===== src/rtl/note_sequencer.sv =====
// Eight-step note sequencer: plays an 8 x 4-bit pattern of note codes, one step every BEAT_TICKS cycles.
// Define SEQ_LOOP_EN to loop the pattern forever; when it is undefined, one pass plays and then done pulses.
module note_sequencer #(
    parameter int unsigned BEAT_TICKS = 50000000,
    parameter int          TONE_W     = 26
) (
    input  logic              clock,
    input  logic              RST,
    input  logic              start,
    input  logic              stop,
    input  logic              wr_en,
    input  logic [2:0]        wr_addr,
    input  logic [3:0]        wr_note,
    output logic [TONE_W-1:0] half_period,
    output logic              tone_en,
    output logic [2:0]        step_idx,
    output logic              step_strobe,
    output logic [7:0]        note_onehot,
    output logic              busy,
    output logic              done
);

    typedef enum logic [1:0] {IDLE, FETCH, PLAY} state_t;

    localparam logic [31:0] PLAY_LAST = 32'(BEAT_TICKS - 2);

    state_t      state, state_nxt;
    logic [2:0]  ptr;
    logic [31:0] beat_cnt;
    logic [3:0]  pattern [8];
    logic [3:0]  cur_note;
    logic        beat_end, wrap_end;
    logic        fetch_load, done_set, silence;

    function automatic logic [TONE_W-1:0] tone_of(input logic [3:0] c);
        case (c)
            4'd1:    tone_of = TONE_W'(305810);
            4'd2:    tone_of = TONE_W'(272479);
            4'd3:    tone_of = TONE_W'(242718);
            4'd4:    tone_of = TONE_W'(229042);
            4'd5:    tone_of = TONE_W'(204081);
            4'd6:    tone_of = TONE_W'(181818);
            4'd7:    tone_of = TONE_W'(161969);
            4'd8:    tone_of = TONE_W'(152905);
            default: tone_of = '0;
        endcase
    endfunction

    function automatic logic is_note(input logic [3:0] c);
        is_note = (c >= 4'd1) && (c <= 4'd8);
    endfunction

    assign cur_note = pattern[ptr];
    assign beat_end = (state == PLAY) && (beat_cnt == PLAY_LAST);

`ifdef SEQ_LOOP_EN
    assign wrap_end = 1'b0;
`else
    // The FETCH slot after step 7 ends the pass, so step 7 sounds a full beat before done.
    logic fin;
    always_ff @(posedge clock or posedge RST) begin
        if (RST) fin <= 1'b0;
        else     fin <= beat_end && (ptr == 3'd7) && !stop && !start;
    end
    assign wrap_end = fin && (state == FETCH);
`endif

    always_ff @(posedge clock or posedge RST) begin
        if (RST) state <= IDLE;
        else     state <= state_nxt;
    end

    always_comb begin
        state_nxt = state;
        if (stop)       state_nxt = IDLE;
        else if (start) state_nxt = FETCH;
        else begin
            case (state)
                FETCH:   state_nxt = wrap_end ? IDLE : PLAY;
                PLAY:    if (beat_end) state_nxt = FETCH;
                default: state_nxt = state;
            endcase
        end
    end

    always_comb begin
        busy       = (state != IDLE);
        fetch_load = (state == FETCH) && !wrap_end && !stop && !start;
        done_set   = wrap_end && !stop && !start;
        silence    = stop || done_set;
    end

    always_ff @(posedge clock or posedge RST) begin
        if (RST) begin
            ptr         <= '0;
            beat_cnt    <= '0;
            half_period <= '0;
            tone_en     <= 1'b0;
            step_idx    <= '0;
            step_strobe <= 1'b0;
            note_onehot <= '0;
            done        <= 1'b0;
        end else begin
            beat_cnt    <= (state == PLAY) ? beat_cnt + 32'd1 : '0;
            step_strobe <= fetch_load;
            done        <= done_set;
            if (start && !stop)
                ptr <= '0;
            else if (beat_end && !stop)
                ptr <= ptr + 3'd1;
            if (fetch_load) begin
                half_period <= tone_of(cur_note);
                tone_en     <= is_note(cur_note);
                note_onehot <= is_note(cur_note) ? (8'h80 >> (cur_note - 4'd1)) : 8'h00;
                step_idx    <= ptr;
            end else if (silence) begin
                half_period <= '0;
                tone_en     <= 1'b0;
                note_onehot <= '0;
            end
        end
    end

    // A write landing on the slot being fetched is seen only on that slot's next fetch.
    always_ff @(posedge clock or posedge RST) begin
        if (RST) begin
            for (int i = 0; i < 8; i++) pattern[i] <= 4'(i + 1);
        end else if (wr_en) begin
            pattern[wr_addr] <= wr_note;
        end
    end

endmodule

===== config.mk =====
export PLATFORM = ihp-sg13g2
export DESIGN_NAME = note_sequencer
export DESIGN_NICKNAME = d
export VERILOG_FILES = /design/src/rtl/note_sequencer.sv
export SDC_FILE = /design/constraint.sdc
export NUM_CORES = 1
export LEC_CHECK = 0
export BUFFER_PORTS_ARGS = -buffer_cell sg13g2_buf_2
export CAP_MARGIN = 15
export CORE_MARGIN = 25
export CORE_UTILIZATION = 40
export DETAILED_ROUTE_END_ITERATION = 7
export PLACE_DENSITY = 0.57
export SLEW_MARGIN = 20
export SYNTH_ARGS = -nofsm -noshare
export SYNTH_HDL_FRONTEND = slang
export SYNTH_SLANG_ARGS = --single-unit

===== constraint.sdc =====
create_clock -name clock -period 3.2 [get_ports clock]
set_input_delay 0.48 -clock clock [delete_from_list [all_inputs] [get_ports clock]]
set_output_delay 0.48 -clock clock [all_outputs]
set_load 0.01 [all_outputs]

===== ihp-sg13g2_excerpts/config.mk =====
# From ihp-sg13g2/config.mk (excerpt)
# The design's config.mk overrides what is set with ?=.
export DONT_USE_CELLS += \
sg13g2_lgcp_1 \
sg13g2_sighold \
sg13g2_slgcp_1 \
sg13g2_dfrbp_2
export IO_PLACER_V ?= Metal2
export IO_PLACER_H ?= Metal3
export CORE_MARGIN ?= 17.5
export PLACE_DENSITY ?= 0.65
export MIN_ROUTING_LAYER    ?= Metal2
export MAX_ROUTING_LAYER    ?= Metal5

===== ihp-sg13g2_excerpts/tech.lef =====
# From ihp-sg13g2/lef/sg13g2_tech.lef (excerpt)
LAYER Metal1
  TYPE ROUTING ;
  DIRECTION HORIZONTAL ;
  PITCH 0.42 ;
  WIDTH 0.16 ;
END Metal1
LAYER Metal2
  TYPE ROUTING ;
  DIRECTION VERTICAL ;
  PITCH 0.48 ;
  WIDTH 0.20 ;
END Metal2
LAYER Metal3
  TYPE ROUTING ;
  DIRECTION HORIZONTAL ;
  PITCH 0.42 ;
  WIDTH 0.20 ;
END Metal3
LAYER Metal4
  TYPE ROUTING ;
  DIRECTION VERTICAL ;
  PITCH 0.48 ;
  WIDTH 0.20 ;
END Metal4
LAYER Metal5
  TYPE ROUTING ;
  DIRECTION HORIZONTAL ;
  PITCH 0.42 ;
  WIDTH 0.20 ;
END Metal5
# From ihp-sg13g2/lef/sg13g2_stdcell.lef (excerpt)
SITE CoreSite
  CLASS CORE ;
  SIZE 0.48 BY 3.78 ;
END CoreSite

===== ihp-sg13g2_excerpts/setRC.tcl =====
# From ihp-sg13g2/setRC.tcl (excerpt)
# Resistance in kohm and capacitance in pF, per um of wire. Final timing uses extracted values instead.
set_layer_rc -layer Metal2 -resistance 2.53519E-03 -capacitance 1.69121E-04
set_layer_rc -layer Metal3 -resistance 1.54329E-03 -capacitance 1.82832E-04
set_layer_rc -layer Metal4 -resistance 6.31424E-04 -capacitance 1.66454E-04
set_layer_rc -layer Metal5 -resistance 6.84051E-04 -capacitance 8.57431E-05
set_wire_rc -signal -resistance 2.07259E-03 -capacitance 1.73072E-04
set_wire_rc -clock -resistance 2.48603E-03 -capacitance 1.44812E-04

===== ihp-sg13g2_excerpts/cells.lib =====
/* An excerpt, not the whole library; the values are those that the flow read. It holds, for a
   selection of cell families, the type with the most instances after synthesis of the first run. It
   also covers part of the worst setup path after layout of the first run. Delay tables are given
   for some arcs of that path, cut to the rows and columns near its slews and loads. Where several
   tables fit an arc's edges, the slowest sets its delay; tables that set no delay on this path are
   left out. Other cells, attributes and tables are omitted. */
/* ihp-sg13g2/lib/sg13g2_stdcell_typ_1p20V_25C.lib */
library (sg13g2_stdcell_typ_1p20V_25C) {
  delay_model : table_lookup;
  capacitive_load_unit (1,pf);
  leakage_power_unit : "1pW";
  time_unit : "1ns";
  voltage_unit : "1V";
  nom_temperature : 25;
  nom_voltage : 1.2;
  operating_conditions (sg13g2_stdcell_typ_1p20V_25C) {
    process : 1;
    temperature : 25;
    voltage : 1.2;
  }
  lu_table_template (TIMING_DELAY_7x7ds1) {
    variable_1 : input_net_transition;
    variable_2 : total_output_net_capacitance;
  }
  cell (sg13g2_buf_1) {
    area : 7.2576;
    cell_leakage_power : 110.317;
    pin (X) {
      direction : "output";
      function : "A";
      timing () {
        related_pin : "A";
        timing_sense : positive_unate;
        timing_type : combinational;
        cell_rise (TIMING_DELAY_7x7ds1) {
          index_1 ("0.0966, 0.174");
          index_2 ("0.0234, 0.039, 0.0648, 0.108");
          values ( \
            "0.149228, 0.192875, 0.26469, 0.385024", \
            "0.170779, 0.214343, 0.286279, 0.406452" \
          );
        }
      }
    }
    pin (A) {
      direction : "input";
      capacitance : 0.00226339;
    }
  }
  cell (sg13g2_dfrbpq_1) {
    area : 48.9888;
    cell_leakage_power : 510.516;
    pin (Q) {
      direction : "output";
      function : "IQ";
    }
    pin (CLK) {
      direction : "input";
      capacitance : 0.00276968;
    }
    pin (D) {
      direction : "input";
      capacitance : 0.00141962;
    }
    pin (RESET_B) {
      direction : "input";
      capacitance : 0.00508666;
    }
    ff (IQ,IQN) {
      clear : "RESET_B'";
      clocked_on : "CLK";
      next_state : "D";
    }
  }
  cell (sg13g2_mux4_1) {
    area : 38.1024;
    pin (X) {
      direction : "output";
      function : "(A0*(!S0*!S1))+(A1*(S0*!S1))+(A2*(!S0*S1))+(A3*(S0*S1))";
      timing () {
        related_pin : "S0";
        timing_sense : negative_unate;
        timing_type : combinational;
        when : "(A2 * !A3 * S1)";
        cell_fall (TIMING_DELAY_7x7ds1) {
          index_1 ("0.0966, 0.174, 0.3294");
          index_2 ("0.001, 0.0234");
          values ( \
            "0.234428, 0.315231", \
            "0.259685, 0.3404", \
            "0.296848, 0.377372" \
          );
        }
      }
    }
    pin (A0) {
      direction : "input";
      capacitance : 0.0027824;
    }
    pin (A1) {
      direction : "input";
      capacitance : 0.00275974;
    }
    pin (A2) {
      direction : "input";
      capacitance : 0.00278105;
    }
    pin (A3) {
      direction : "input";
      capacitance : 0.00284281;
    }
    pin (S0) {
      direction : "input";
      capacitance : 0.00824878;
    }
    pin (S1) {
      direction : "input";
      capacitance : 0.00501805;
    }
  }
  cell (sg13g2_nand2_1) {
    area : 7.2576;
    cell_leakage_power : 81.2456;
    pin (Y) {
      direction : "output";
      function : "!(A*B)";
    }
    pin (A) {
      direction : "input";
      capacitance : 0.00288593;
    }
    pin (B) {
      direction : "input";
      capacitance : 0.00297812;
    }
  }
  cell (sg13g2_nand3_1) {
    area : 9.072;
    pin (Y) {
      direction : "output";
      function : "!(A*B*C)";
      timing () {
        related_pin : "B";
        timing_sense : negative_unate;
        timing_type : combinational;
        cell_rise (TIMING_DELAY_7x7ds1) {
          index_1 ("0.0186, 0.0966, 0.174");
          index_2 ("0.001, 0.0234");
          values ( \
            "0.0295372, 0.0930953", \
            "0.057047, 0.136423", \
            "0.0721303, 0.171405" \
          );
        }
      }
    }
    pin (A) {
      direction : "input";
      capacitance : 0.00287977;
    }
    pin (B) {
      direction : "input";
      capacitance : 0.00300949;
    }
    pin (C) {
      direction : "input";
      capacitance : 0.00297917;
    }
  }
  cell (sg13g2_nor2_1) {
    area : 7.2576;
    cell_leakage_power : 82.9235;
    pin (Y) {
      direction : "output";
      function : "!(A+B)";
    }
    pin (A) {
      direction : "input";
      capacitance : 0.00304068;
    }
    pin (B) {
      direction : "input";
      capacitance : 0.00291906;
    }
  }
  cell (sg13g2_o21ai_1) {
    area : 9.072;
    cell_leakage_power : 126.64;
    pin (Y) {
      direction : "output";
      function : "!((A1+A2)*B1)";
      timing () {
        related_pin : "A2";
        timing_sense : negative_unate;
        timing_type : combinational;
        cell_rise (TIMING_DELAY_7x7ds1) {
          index_1 ("0.0186, 0.0966");
          index_2 ("0.0234, 0.039, 0.0648");
          values ( \
            "0.216364, 0.323736, 0.501108", \
            "0.251992, 0.359716, 0.537206" \
          );
        }
      }
    }
    pin (A1) {
      direction : "input";
      capacitance : 0.00337155;
    }
    pin (A2) {
      direction : "input";
      capacitance : 0.0033406;
    }
    pin (B1) {
      direction : "input";
      capacitance : 0.00320963;
    }
  }
  cell (sg13g2_or2_1) {
    area : 9.072;
    pin (X) {
      direction : "output";
      function : "(A+B)";
      timing () {
        related_pin : "A";
        timing_sense : positive_unate;
        timing_type : combinational;
        cell_fall (TIMING_DELAY_7x7ds1) {
          index_1 ("0.0966, 0.174, 0.3294");
          index_2 ("0.001, 0.0234");
          values ( \
            "0.122088, 0.187558", \
            "0.142595, 0.209748", \
            "0.172335, 0.242905" \
          );
        }
      }
    }
    pin (A) {
      direction : "input";
      capacitance : 0.00246875;
    }
    pin (B) {
      direction : "input";
      capacitance : 0.00229712;
    }
  }
}

### Word level (Yosys, flattened, before mapping)

Memories as Yosys holds them, arrays and structs flattened.
Cells that the tools add are included.
W data, S select, Z words.

| word-level totals | value |
|---|---|
| flip-flop bits (word level) | 110 |
| bits in read-only memories | 304 |
| bits of input ports | 12 |
| output and inout bits | 41 |
| word-level logic and storage cells | 79 |
| memories kept | 1 |

| operators by class | value |
|---|---|
| $add $sub $neg | 3 |
| $lt $le $gt $ge | 5 |
| equal/unequal tests | 5 |
| shift-type cells | 1 |
| muxes and demuxes | 21 |
| bitwise gates (word level) | 2 |
| reduce and logical (&&, ||, !) cells | 23 |

Memory list:

| memory | words | bits a word | read ports | clocked after memory_dff | write ports | RTL line | RTL |
|---|---|---|---|---|---|---|---|
| (no name shown) | 16 | 19 | 1 | 0 | 0 | 36 | `case (c)` |

Operators with widths:

| cell | number |
|---|---|
| $mux W26 | 2 |
| $add A32 B1 Y32 const B | 1 |
| $bwmux W32 | 1 |
| $eq A32 B26 Y1 const B | 1 |
| $mux W32 | 1 |
| $mux W8 | 3 |
| $logic_and A1 B1 Y1 | 14 |
| $bmux W4 S3 | 1 |
| $demux W4 S3 | 1 |
| $mux W4 | 3 |
| $ge A4 B4 Y1 const B | 2 |
| $mux W2 | 4 |
| $not A3 Y4 | 2 |
| $shr A8 B4 Y8 const A | 1 |
| $mux W3 | 2 |
| $reduce_bool A2 Y1 | 3 |
| $ge A4 B1 Y1 const B | 1 |
| $le A4 B4 Y1 const B | 1 |
| $lt A4 B1 Y1 const B | 1 |
| $ne A4 B4 Y1 const B | 1 |
| $pmux W2 S2 | 1 |
| $reduce_bool A4 Y1 | 1 |
| $sub A4 B1 Y4 const B | 1 |
| $add A3 B1 Y3 const B | 1 |
| other kinds (7) | 10 |

### Depth between registers and ports, before layout

Gate-level depths: netlist of the first run.

| logic depth | value |
|---|---|
| depth in word-level cells | 8 |
| depth in mapped cells | 9 |

### Worst setup path before layout of the first run

OpenSTA, ideal clock, no wires.

| timing | value |
|---|---|
| path type | input port to flip-flop |
| start point | input port stop |
| end point | register half_period[15] |
| arrival | 1,303 ps |
| data required time | 3,083 ps |
| slack | 1,780 ps |
| cell stages on the path | 8 |
| cell sequence | buf_1 nor2_1 nand2_1 nor2_1 buf_2 nand2_1 nor3_1 a21o_1 |

| on the way | value |
|---|---|
| elaborated cells on any way between the ends | 8 |
| those cells by class | 1 x mux; 7 x reduce/logical |

RTL lines:

| item | RTL line | RTL |
|---|---|---|
| from (decl) | 10 | `input logic stop,` |
| $logic_not A1 Y1 * | 88 | `fetch_load = (state == FETCH) && !wrap_end && !stop && !start;` |
| $logic_and A1 B1 Y1 * (2 in a row) | 88 |  |
| net fetch_load | 33 | `logic fetch_load, done_set, silence;` |
| $mux W26 / $reduce_bool A2 Y1 (equally long branches) | n/a |  |
| to (signal assigned) | 112 | `half_period <= tone_of(cur_note);` |
| to (decl) | 14 | `output logic [TONE_W-1:0] half_period,` |

The timed path passes the listed nets; every way through them passes the cells marked *.
A chain may end at the register's enable or synchronous reset.

### Worst setup path after layout of the first run

| timing | value |
|---|---|
| start point | register ptr[0] |
| end point | register half_period[8] |

| on the way | value |
|---|---|
| word-level cells in the longest chain between the ends | 6 |

RTL lines:

| item | RTL line | RTL |
|---|---|---|
| from (decl) | 28 | `logic [2:0] ptr;` |
| from (signal assigned) | 110 | `ptr <= ptr + 3'd1;` |
| $not A3 Y4 (not written as such) | 53 | `assign cur_note = pattern[ptr];` |
| $bmux W4 S3 | 53 |  |
| $mux W4 (not written as such) (2 in a row) | 53 |  |
| $mem_v2 Z16 W19 | n/a |  |
| $mux W26 | 111 | `if (fetch_load) begin` |

No other way between the ends. The select of a mux whose other input is x is not followed.

### Cells and area after synthesis of the first run, for the excerpt's cell types

Cells by type:

| library cell | number | area of all instances (µm²) |
|---|---|---|
| dfrbpq_1 | 103 | 5,045.8 |
| nand2_1 | 72 | 522.5 |
| nor2_1 | 42 | 304.8 |
| o21ai_1 | 36 | 326.6 |
| buf_1 | 32 | 232.2 |
| nand3_1 | 23 | 208.7 |
| mux4_1 | 12 | 457.2 |
| or2_1 | 3 | 27.2 |
| other types (20) | 186 | 2,122.8 |
| all cells | 509 | 9,247.9 |

### Slew, load and delay along the final worst setup path of the first run

Loads are pin plus wire capacitance. Wire resistance can move a delay away from a plain table lookup.

| launch | value |
|---|---|
| path type | flip-flop to flip-flop |
| clock arrival at the launching flip-flop | 0.2955 ns |

Arc by arc:

| library cell | pins | transitions | wire delay to the input (ns) | input transition (ns) | output load (pF) | cell delay (ns) |
|---|---|---|---|---|---|---|
| dfrbpq_1 | CLK -> Q | rise -> rise | 0.0000 | 0.0295 | 0.0264 | 0.2352 |
| buf_1 | A -> X | rise -> rise | 0.0000 | 0.1131 | 0.0370 | 0.1918 |
| buf_1 | A -> X | rise -> rise | 0.0004 | 0.1565 | 0.0431 | 0.2206 |
| mux4_1 | S0 -> X | rise -> fall | 0.0005 | 0.1807 | 0.0069 | 0.2826 |
| o21ai_1 | A2 -> Y | fall -> rise | 0.0001 | 0.0504 | 0.0370 | 0.3240 |
| nand3_1 | C -> Y | rise -> fall | 0.0009 | 0.3862 | 0.0284 | 0.3413 |
| or2_1 | A -> X | fall -> fall | 0.0006 | 0.2950 | 0.0077 | 0.1866 |
| nand3_1 | B -> Y | fall -> rise | 0.0001 | 0.0456 | 0.0034 | 0.0466 |

| at the end point | value |
|---|---|
| arrival | 2.1266 ns |
| data required time | 3.3726 ns |
| slack | 1.2460 ns |

==> out/metrics.cfg, run 1 <==
[timing]
setup_viol_count_final = 0
tightest_slew_ps = 593
timing.setup.tns_ps = 0
period_needed_ps = 1950
layout_setup_ws_ps = 1250
timing.final.hold_violations = 0
report.final.slew_viol_count = 0
final.hold.worst_slack_ps = 282
max_freq_mhz = 512
grt_setup_unrepaired = no
final.period_utilization = 0.611
fanout_violations = 1
finClkSkew_ps = 14.2
timing.slew.headroom = 0.763

[worst_setup_path]
arrival_ps = 2130
rr_worst_depth = 7
critical_path_peak_fanout = 7
crit_family = simple AND/OR/NAND/NOR gates
worst_path_max_delay_cell = sg13g2_nand3_1
critical_path_source = ptr[0]
setup.worst_path.start_class = register
end_kind = register
category_of_the_most_critical_setup_path = register to register
critical_path_required_ps = 3370
r2r_setup_slack_ps = 1250
critical_path_cell_count = 7
last_element_of_the_critical_path = half_period[8]
reg2reg_from = ptr[0]
crit_path_max_incr_delay_ps = 340
timing.critical_path.cells = buf_1 > buf_1 > mux4_1 > o21ai_1 > nand3_1 > or2_1 > nand3_1
critical_path_buf_inv_count = 2
worst_r2r_dst = half_period[8]

[routing]
wl_per_cell_um = 27.5
detail-route-antenna-nets = 0
metal2_length_mm = 8.18
routed-via-count = 3636
routed-wl-metal3_mm = 7.53
drt-total-wl_mm = 15.8
metal4_wire_length_um = 137
dr.pass1.iters = 4
post_drt_via_cell_ratio = 6.30
remaining_drc_errors = 0
drtIter0Drc = 134

[cells_and_area]
final-instance-count-excl-fill = 577
layout.cells.most_common_list = 103 x sg13g2_dfrbpq_1, 72 x sg13g2_nand2_1, 45 x sg13g2_buf_2, 42 x sg13g2_nor2_1, 40 x sg13g2_inv_1
n_antenna_cell = 0
fraction_of_layout_cells_with_a_size_suffix_above_1 = 0.111
mostFrequentLayoutCell = sg13g2_dfrbpq_1
syn2layout_area_growth_pct = 12.3
finish.net_count = 582

[global_routing]
grt.overflow.total = 0
largest_net_degree_at_the_start_of_global_routing = 17
grt_antenna_before_repair = 0
number_of_global_route_vias_before_repair = 3951
globalRouteTotalUtil = 0.0538
grt_first_pass_wirelength_mm = 26.1

[floorplan]
placeableCoreArea_sq_um = 22300
start_util = 0.415
placementRows = 39
die-width_um = 202
ioPinCount = 53
die-area_sq_um = 40800
tapCellCount = 0
chipHeight_um = 202

[hold_path]
worst_hold_path_type = register to register

[clock_tree]
clk_pin_slew_ps = 30
root_buffer = sg13g2_buf_8
cts-buffers-inserted = 17
cts.sinks = 103
cts-resized-gates = 0
clock_tree_from_tritoncts = built
clkLatencyLatePin_ps = 310
cts_buffer_depth = 2
cts_hold_repair.buffers = 0
post_cts.repair.setup_buffers = 0
cts_max_level = 4

[power_and_ir_drop]
pwr-share-clk = 0.348
net-switching-power_mw = 0.539
sequentialPowerShare = 0.585
leakage_dissipation_nw = 802
p_sw_frac = 0.166
pwr_density_cell_nw_per_um2 = 314
power.share.combinational = 0.068
p_int_mw = 2.72
largest_vdd_supply_drop_mv = 4.33

[status]
violations = fanout limit
status = finished with violations

[placement]
numPortBuffers = 45
dp_hpwl_mm = 12.2
preCtsSetupSlack_ps = 1240
globalplace.congestion = 0.516
place_inst = 551

[yosys]
synth_comb_area_leader = simple AND/OR/NAND/NOR gates
synth_compound_gate_area_share = 0.0673
syn_area_sq_um = 9250
yosys_most_used_dff = sg13g2_dfrbpq_1
seq_area_frac_synth = 0.546
post_synth_mux_area_share = 0.0906
yosys.area_share.xor_xnor = 0.0518
post_synth_inst_count = 509
synth.distinct_cells = 28
synthSimpleGateAreaFrac = 0.186
yosysWarnings = 1
syn_area_per_cell_sq_um = 18.2
ys_ff_latch = 103

[run]
max-cap-violations = 0

==> state kept, by name (all words and copies together), names as in the netlist <==
register / count
step_idx: 3
done: 1
fin: 1
ptr: 3
pattern: 32
note_onehot: 8
tone_en: 1
beat_cnt: 32
step_strobe: 1
half_period: 19
state: 2
==> worst reg2reg max path: stages, from the launching register on <==
cell and delay, ps:
sg13g2_dfrbpq_1 240, sg13g2_buf_1 190, sg13g2_buf_1 220, sg13g2_mux4_1 280, sg13g2_o21ai_1 320, sg13g2_nand3_1 340, sg13g2_or2_1 190, sg13g2_nand3_1 50
==> worst min-delay path by stage <==
stage | startpoint | to | cells after the start
6_report | ptr[2] | fin | 1
3_5_place_dp | half_period[11] | half_period[11] | 2
4_1_cts | half_period[11] | half_period[11] | 2
5_1_grt | ptr[2] | fin | 1
3_3_place_gp | pattern[2] | pattern[2] | 2
2_1_floorplan | pattern[14] | pattern[14] | 2
==> final cells by class <==
class,count,area [sq um]
fill,1298,11900
clock buffer,17,749
multi-input combinational,330,3660
tie,7,50.8
sequential,103,5050
clock inverter,9,49.0
inverter,31,169
timing repair buffer,80,662
==> kinds of logic (layout without fill, tap and decap cells) <==
logic type      Yosys count  in the layout
xor+xnor                 33             33
simple gates            201            201
mux                      33             33
flops                   103            103
compound gates           63             63
buf+inv                  75            137
other cells               1              7
==> synth_stat cells, types with 2 or more instances <==
cell | n | area [sq um]
sg13g2_dfrbpq_1 | 103 | 5050
sg13g2_nand2_1 | 72 | 523
sg13g2_nor2_1 | 42 | 305
sg13g2_o21ai_1 | 36 | 327
sg13g2_buf_1 | 32 | 232
sg13g2_inv_1 | 31 | 169
sg13g2_nand3_1 | 23 | 209
sg13g2_mux2_1 | 21 | 381
sg13g2_nand4_1 | 18 | 196
sg13g2_xnor2_1 | 17 | 247
sg13g2_xor2_1 | 16 | 232
sg13g2_a21o_1 | 13 | 165
sg13g2_a21oi_1 | 12 | 109
sg13g2_mux4_1 | 12 | 457
sg13g2_buf_2 | 9 | 81.6
sg13g2_nor4_1 | 8 | 87.1
sg13g2_and3_1 | 7 | 88.9
sg13g2_nor2b_1 | 7 | 63.5
sg13g2_nor3_1 | 7 | 63.5
sg13g2_and2_1 | 6 | 54.4
sg13g2_nand2b_1 | 5 | 45.4
sg13g2_or2_1 | 3 | 27.2
sg13g2_a22oi_1 | 2 | 21.7
sg13g2_buf_4 | 2 | 29.0
sg13g2_nor4_2 | 2 | 43.5
==> through the flow <==
step	instance area, sq um	util	power (mW)
CTS	10400	0.466	3.28
global placement	9590	0.430	2.14
finish	10400	0.466	3.26
floorplan	9290	-	2.08
global route	10400	0.466	3.36
detailed placement	9590	0.430	2.14
==> per-layer routing <==
layer	vias up	part of all wire	track usage
Metal5	-	0	0
Metal4	0	0.0086	0
Metal1	1921	-	-
Metal2	1682	0.52	0.129
Metal3	33	0.48	0.0897
==> power by group through the flow <==
| stage | Sequential [mW] | Clock (mW) | Combinational, mW |
|---|---|---|---|
| 2_1_floorplan | 1.91 | 0 | 0.168 |
| 3_3_place_gp | 1.92 | 0 | 0.216 |
| 3_5_place_dp | 1.92 | 0 | 0.221 |
| 4_1_cts | 1.91 | 1.15 | 0.223 |
| 5_1_grt | 1.91 | 1.20 | 0.247 |
| 6_report | 1.90 | 1.13 | 0.221 |
Note: power is estimated with default switching activity, not from simulation.
==> inputs of run 2 (changes only) <==
==> constraint.sdc (replaced) <==
create_clock -name clock -period 1.8 [get_ports clock]
set_input_delay 0.27 -clock clock [delete_from_list [all_inputs] [get_ports clock]]
set_output_delay 0.27 -clock clock [all_outputs]
set_load 0.01 [all_outputs]
==> out/metrics.cfg, run 2 (synthesis results as in run 1) <==
[routing]
dr.pass1.iters = 4  ; unchanged
wl_per_cell_um = 27.5  ; +0.26%
remaining_drc_errors = 0  ; unchanged
detail-route-antenna-nets = 0  ; unchanged
drtIter0Drc = 183  ; +37%
drt-total-wl_mm = 16.2  ; +2.3%
routed-via-count = 3666  ; +0.83%
post_drt_via_cell_ratio = 6.22  ; -1.2%

[timing]
setup_viol_count_final = 0  ; unchanged
max_freq_mhz = 604  ; +18%
layout_setup_ws_ps = 145  ; -1100 ps
finClkSkew_ps = 5.99  ; -8.24 ps
grt_setup_unrepaired = no
report.final.slew_viol_count = 0  ; unchanged
fanout_violations = 1  ; unchanged
timing.final.hold_violations = 0  ; unchanged
final.period_utilization = 0.919  ; +0.309
period_needed_ps = 1650  ; -299 ps
timing.setup.tns_ps = 0  ; unchanged
tightest_slew_ps = 525  ; -67.9 ps
timing.slew.headroom = 0.790  ; +0.0271

[clock_tree]
cts_buffer_depth = 2  ; unchanged
cts-buffers-inserted = 17  ; unchanged
root_buffer = sg13g2_buf_8
post_cts.repair.setup_buffers = 0  ; unchanged
clock_tree_from_tritoncts = built
cts-resized-gates = 0  ; unchanged
clkLatencyLatePin_ps = 300  ; about the same
cts.sinks = 103  ; unchanged
cts_hold_repair.buffers = 0  ; unchanged
cts_max_level = 4  ; unchanged
clk_pin_slew_ps = 30  ; about the same

[run]
max-cap-violations = 0  ; unchanged

[status]
violations = fanout limit
status = finished with violations

[global_routing]
grt_antenna_before_repair = 0  ; unchanged
grt.overflow.total = 0  ; unchanged
number_of_global_route_vias_before_repair = 3950  ; -0.025%
largest_net_degree_at_the_start_of_global_routing = 17  ; unchanged
grt_first_pass_wirelength_mm = 25.9  ; -0.64%
globalRouteTotalUtil = 0.0538  ; +0.0000701

[worst_setup_path]
critical_path_required_ps = 1970  ; -1400 ps
end_kind = register
category_of_the_most_critical_setup_path = register to register
setup.worst_path.start_class = register
arrival_ps = 1830  ; -300 ps
critical_path_peak_fanout = 8  ; +1

[cells_and_area]
layout.cells.most_common_list = 103 x sg13g2_dfrbpq_1, 72 x sg13g2_nand2_1, 46 x sg13g2_buf_2, 44 x sg13g2_buf_1, 42 x sg13g2_nor2_1
n_antenna_cell = 0  ; unchanged
area_of_combinational_cells_with_multiple_inputs_sq_um = 3660  ; unchanged
syn2layout_area_growth_pct = 13.4
final.fill_count = 1295  ; -0.23%
mostFrequentLayoutCell = sg13g2_dfrbpq_1
fraction_of_layout_cells_with_a_size_suffix_above_1 = 0.115  ; +0.00453
register_area_sq_um = 5050  ; unchanged
top_regs = beat_cnt (32), pattern (32), half_period (19)
finish.net_count = 594  ; +2.1%

[power_and_ir_drop]
leakage_dissipation_nw = 796  ; -0.69%
pwr_density_cell_nw_per_um2 = 553  ; +76%
largest_vdd_supply_drop_mv = 7.80  ; +80%

[floorplan]
ioPinCount = 53  ; unchanged
start_util = 0.415  ; unchanged
die-area_sq_um = 40800  ; unchanged
tapCellCount = 0  ; unchanged
placeableCoreArea_sq_um = 22300  ; unchanged
chipHeight_um = 202  ; unchanged
die-width_um = 202  ; unchanged
placementRows = 39  ; unchanged

[placement]
dp_hpwl_mm = 12.7  ; +3.9%
numPortBuffers = 45  ; unchanged
globalplace.congestion = 0.515  ; -0.23%
preCtsSetupSlack_ps = 177  ; -1060 ps

[hold_path]
worst_hold_path_type = primary input to register

-- run 2: cell count changes in the layout (fill, tap and decap cells not counted), sizes merged --
| cell | before | now |
|---|---|---|
| buf | 97 | 109 |
-- run 2: power by group --
part	internal (mW)	switching, mW	total, mW
combinational	0.177	0.224	0.401
sequential	3.31	0.0746	3.39
clock	1.34	0.669	2.01
-- run 2: path summary, 6_finish.rpt --
check / startpoint / to / slack (ps) / depth (start not counted)
hold reg to reg: note_onehot[1] / note_onehot[1] / 280 / 2
setup / recovery: ptr[0] / half_period[3] / 150 / 7
hold / removal: wr_note[2] / pattern[6] / 130 / 2
setup reg to reg: ptr[0] / half_period[3] / 150 / 7
max in group asynchronous: RST / pattern[28] / 1000 / 5
min in group asynchronous: RST / beat_cnt[13] / 250 / 2
-- run 2: layout make-up --
cell class	count	area share
clock inverters	9	0.00467
flip-flops and latches	103	0.481
repair buffers	92	0.0730
multi-input cells	330	0.349
clock buffers	17	0.0714
inverters	31	0.0163
tie cells	7	0.00484
-- run 2: worst max-delay path, stage by stage, from the launching register on --
cell and delay (ps):
sg13g2_dfrbpq_1 320, sg13g2_buf_1 210, sg13g2_buf_1 150, sg13g2_a21o_1 130, sg13g2_mux4_1 260, sg13g2_nand3_1 240
sg13g2_nand2b_1 170, sg13g2_nand4_1 60
-- run 2: metal layers --
| layer | vias up | GRT usage | routed length (um) |
|---|---|---|---|
| Metal2 | 1679 | 0.128 | 8370 |
| Metal4 | 2 | 0 | 175 |
| Metal5 | - | 0 | 1 |
| Metal3 | 33 | 0.0908 | 7670 |
| Metal1 | 1952 | - | - |
-- run 2: metrics by stage --
stage | power (mW) | area, sq um | hold WS (ps) | util | instances
after detailed placement | 3.82 | 9690 | 281 | 0.435 | 563
after global placement | 3.80 | 9690 | 273 | 0.435 | 563
final | 5.80 | 10500 | 135 | 0.471 | 589
after floorplan | 3.69 | 9290 | 260 | - | 515
after global routing | 5.97 | 10500 | 106 | 0.471 | 589
after CTS | 5.84 | 10500 | 117 | 0.471 | 589
==> inputs of run 3 (changes only) <==
--- a/config.mk
+++ b/config.mk
@@ -7,10 +7,12 @@
 export LEC_CHECK = 0
 export BUFFER_PORTS_ARGS = -buffer_cell sg13g2_buf_2
 export CAP_MARGIN = 15
+export CELL_PAD_IN_SITES_DETAIL_PLACEMENT = 1
+export CELL_PAD_IN_SITES_GLOBAL_PLACEMENT = 1
 export CORE_MARGIN = 25
 export CORE_UTILIZATION = 40
 export DETAILED_ROUTE_END_ITERATION = 7
-export PLACE_DENSITY = 0.57
+export PLACE_DENSITY = 0.68
 export SLEW_MARGIN = 20
 export SYNTH_ARGS = -nofsm -noshare
 export SYNTH_HDL_FRONTEND = slang
==> out/metrics.cfg, run 3 (synthesis results as in run 1) <==
[status]
status = finished with violations
violations = fanout limit

[worst_setup_path]
reg2reg_from = beat_cnt[5]
critical_path_required_ps = 1990  ; +20 ps
r2r_setup_slack_ps = 230  ; +90 ps
critical_path_peak_fanout = 5  ; -3
worst_path_max_delay_cell = sg13g2_nand4_1
critical_path_buf_inv_count = 0  ; -2
timing.critical_path.cells = nand4_1 > nor4_2 > nand4_1 > nor4_1 > xnor2_1 > nor2_1
crit_path_max_incr_delay_ps = 350  ; +30 ps
timing.critical_path.mode_cell = sg13g2_nand4_1
setup.worst_path.start_class = register
arrival_ps = 1760  ; -70 ps
worst_r2r_dst = beat_cnt[25]
crit_family = simple AND/OR/NAND/NOR gates
rr_worst_depth = 6  ; -1
critical_path_cell_count = 6  ; -1
end_kind = register
category_of_the_most_critical_setup_path = register to register

[hold_path]
worst_hold_path.endpoint = pattern[14]
worst_hold_path_type = primary input to register
whs_path_depth = 2  ; unchanged
min_from = wr_note[2]

[routing]
detail-route-antenna-nets = 0  ; unchanged
drtIter0Drc = 145  ; -21%
drt-total-wl_mm = 17.2  ; +5.9%
dr.pass1.iters = 4  ; unchanged
routed-via-count = 3707  ; +1.1%
wl_per_cell_um = 29.2  ; +6.0%
post_drt_via_cell_ratio = 6.30  ; +1.3%
remaining_drc_errors = 0  ; unchanged

[run]
max-cap-violations = 0  ; unchanged

[global_routing]
grt.overflow.total = 0  ; unchanged
globalRouteTotalUtil = 0.0575  ; +0.00364
largest_net_degree_at_the_start_of_global_routing = 17  ; unchanged
number_of_global_route_vias_before_repair = 4110  ; +4.1%
grt_first_pass_wirelength_mm = 27.5  ; +6.1%
grt_antenna_before_repair = 0  ; unchanged

[power_and_ir_drop]
pwr_density_cell_nw_per_um2 = 555  ; +0.44%
power.share.combinational = 0.070  ; about the same
p_int_mw = 4.83  ; about the same
leakage_dissipation_nw = 750  ; -5.9%
pwr-share-clk = 0.349  ; +0.002
sequentialPowerShare = 0.582  ; -0.002
net-switching-power_mw = 0.988  ; +2.1%
p_sw_frac = 0.170  ; +0.00287
largest_vdd_supply_drop_mv = 5.10  ; -35%

[cells_and_area]
layout.cells.most_common_list = 102 x sg13g2_dfrbpq_1, 71 x sg13g2_nand2_1, 48 x sg13g2_buf_2, 42 x sg13g2_nor2_1, 42 x sg13g2_buf_1
area_of_combinational_cells_with_multiple_inputs_sq_um = 3660  ; about the same
mostFrequentLayoutCell = sg13g2_dfrbpq_1
n_antenna_cell = 0  ; unchanged
finalInstanceArea_sq_um = 10500  ; about the same
register_area_sq_um = 5050  ; about the same
top_regs = beat_cnt (32), pattern (32), half_period (19)
finish.net_count = 593  ; -0.17%
final.fill_count = 1437  ; +11%
fraction_of_layout_cells_with_a_size_suffix_above_1 = 0.121  ; +0.00530
syn2layout_area_growth_pct = 13.4  ; about the same

[placement]
numPortBuffers = 45  ; unchanged
dp_hpwl_mm = 13.2  ; +3.5%
globalplace.congestion = 0.510  ; -0.97%
postPlaceCellArea_sq_um = 9670  ; -0.26%

[clock_tree]
cts-buffers-inserted = 17  ; unchanged
cts.sinks = 103  ; unchanged
cts_hold_repair.buffers = 0  ; unchanged
cts_max_level = 4  ; unchanged
clkLatencyLatePin_ps = 310  ; about the same
root_buffer = sg13g2_buf_8
clock_tree_from_tritoncts = built
cts_buffer_depth = 2  ; unchanged
clk_pin_slew_ps = 30  ; about the same

[timing]
fanout_violations = 1  ; unchanged
final.period_utilization = 0.872  ; -0.0476
grt_setup_unrepaired = no
setup_viol_count_final = 0  ; unchanged
timing.final.hold_violations = 0  ; unchanged
tightest_slew_ps = 576  ; +50.4 ps
period_needed_ps = 1570  ; -85.7 ps
timing.slew.headroom = 0.770  ; -0.0201
report.final.slew_viol_count = 0  ; unchanged
timing.setup.tns_ps = 0  ; unchanged
max_freq_mhz = 637  ; +5.5%
finClkSkew_ps = 13.8  ; +7.82 ps

[floorplan]
placeableCoreArea_sq_um = 22300  ; unchanged
die-width_um = 202  ; unchanged
ioPinCount = 53  ; unchanged
chipHeight_um = 202  ; unchanged
die-area_sq_um = 40800  ; unchanged
start_util = 0.415  ; unchanged
placementRows = 39  ; unchanged
tapCellCount = 0  ; unchanged

==> run 3: cell count changes in the layout (fill, tap and decap cells not counted), sizes merged <==
cell  before  now
buf      109  108
==> run 3: power groups by stage <==
stage          clock (mW)  sequential, mW  combinational [mW]
2_1_floorplan           0            3.39               0.298
6_report             2.03            3.39               0.406
3_3_place_gp            0            3.41               0.388
5_1_grt              2.15            3.40               0.456
4_1_cts              2.07            3.39               0.408
3_5_place_dp            0            3.42               0.404
==> run 3: worst max path at each step <==
stage / to / start / slack, ps
global placement: half_period[3] / ptr[0] / 180
finish: beat_cnt[25] / beat_cnt[5] / 230
CTS: half_period[3] / ptr[0] / 80
floorplan: beat_cnt[0] / RST / 420
detailed placement: half_period[3] / ptr[0] / 110
global route: beat_cnt[25] / beat_cnt[5] / 60
==> run 3: repair_timing <==
item	in CTS	in global routing
gates resized for setup	0	2
hold endpoints to repair	0	0
endpoints found under the setup margin	0	12
setup buffers	0	1
==> run 3: worst reg2reg max path, stage by stage, from the launching register on <==
cell	delay [ps]
sg13g2_dfrbpq_1	210
sg13g2_nand4_1	250
sg13g2_nor4_2	220
sg13g2_nand4_1	350
sg13g2_nor4_1	240
sg13g2_xnor2_1	140
sg13g2_nor2_1	50
==> run 3: final cells by class <==
cell class | instances | area share
inverter | 31 | 0.0163
multi-input combinational | 330 | 0.349
sequential | 103 | 0.481
tie | 7 | 0.00485
timing repair buffer | 91 | 0.0720
clock buffer | 17 | 0.0715
clock inverter | 9 | 0.00467
==> run 3: through the flow <==
| step | instances | util | setup WS (ps) | hold WS [ps] | power (mW) |
|---|---|---|---|---|---|
| finish | 588 | 0.470 | 231 | 130 | 5.82 |
| global route | 588 | 0.470 | 55.3 | 104 | 6.01 |
| CTS | 587 | 0.470 | 81.5 | 119 | 5.86 |
| detailed placement | 561 | 0.434 | 111 | 278 | 3.82 |
| global placement | 561 | 0.434 | 180 | 274 | 3.80 |
| floorplan | 515 | - | 418 | 260 | 3.69 |
==> run 3: routing by layer <==
metal   wire [um]  track usage  up-vias
Metal5          0            0        -
Metal4        141            0        0
Metal3       7790       0.0914       29
Metal2       9230        0.144     1729
Metal1          -            -     1949
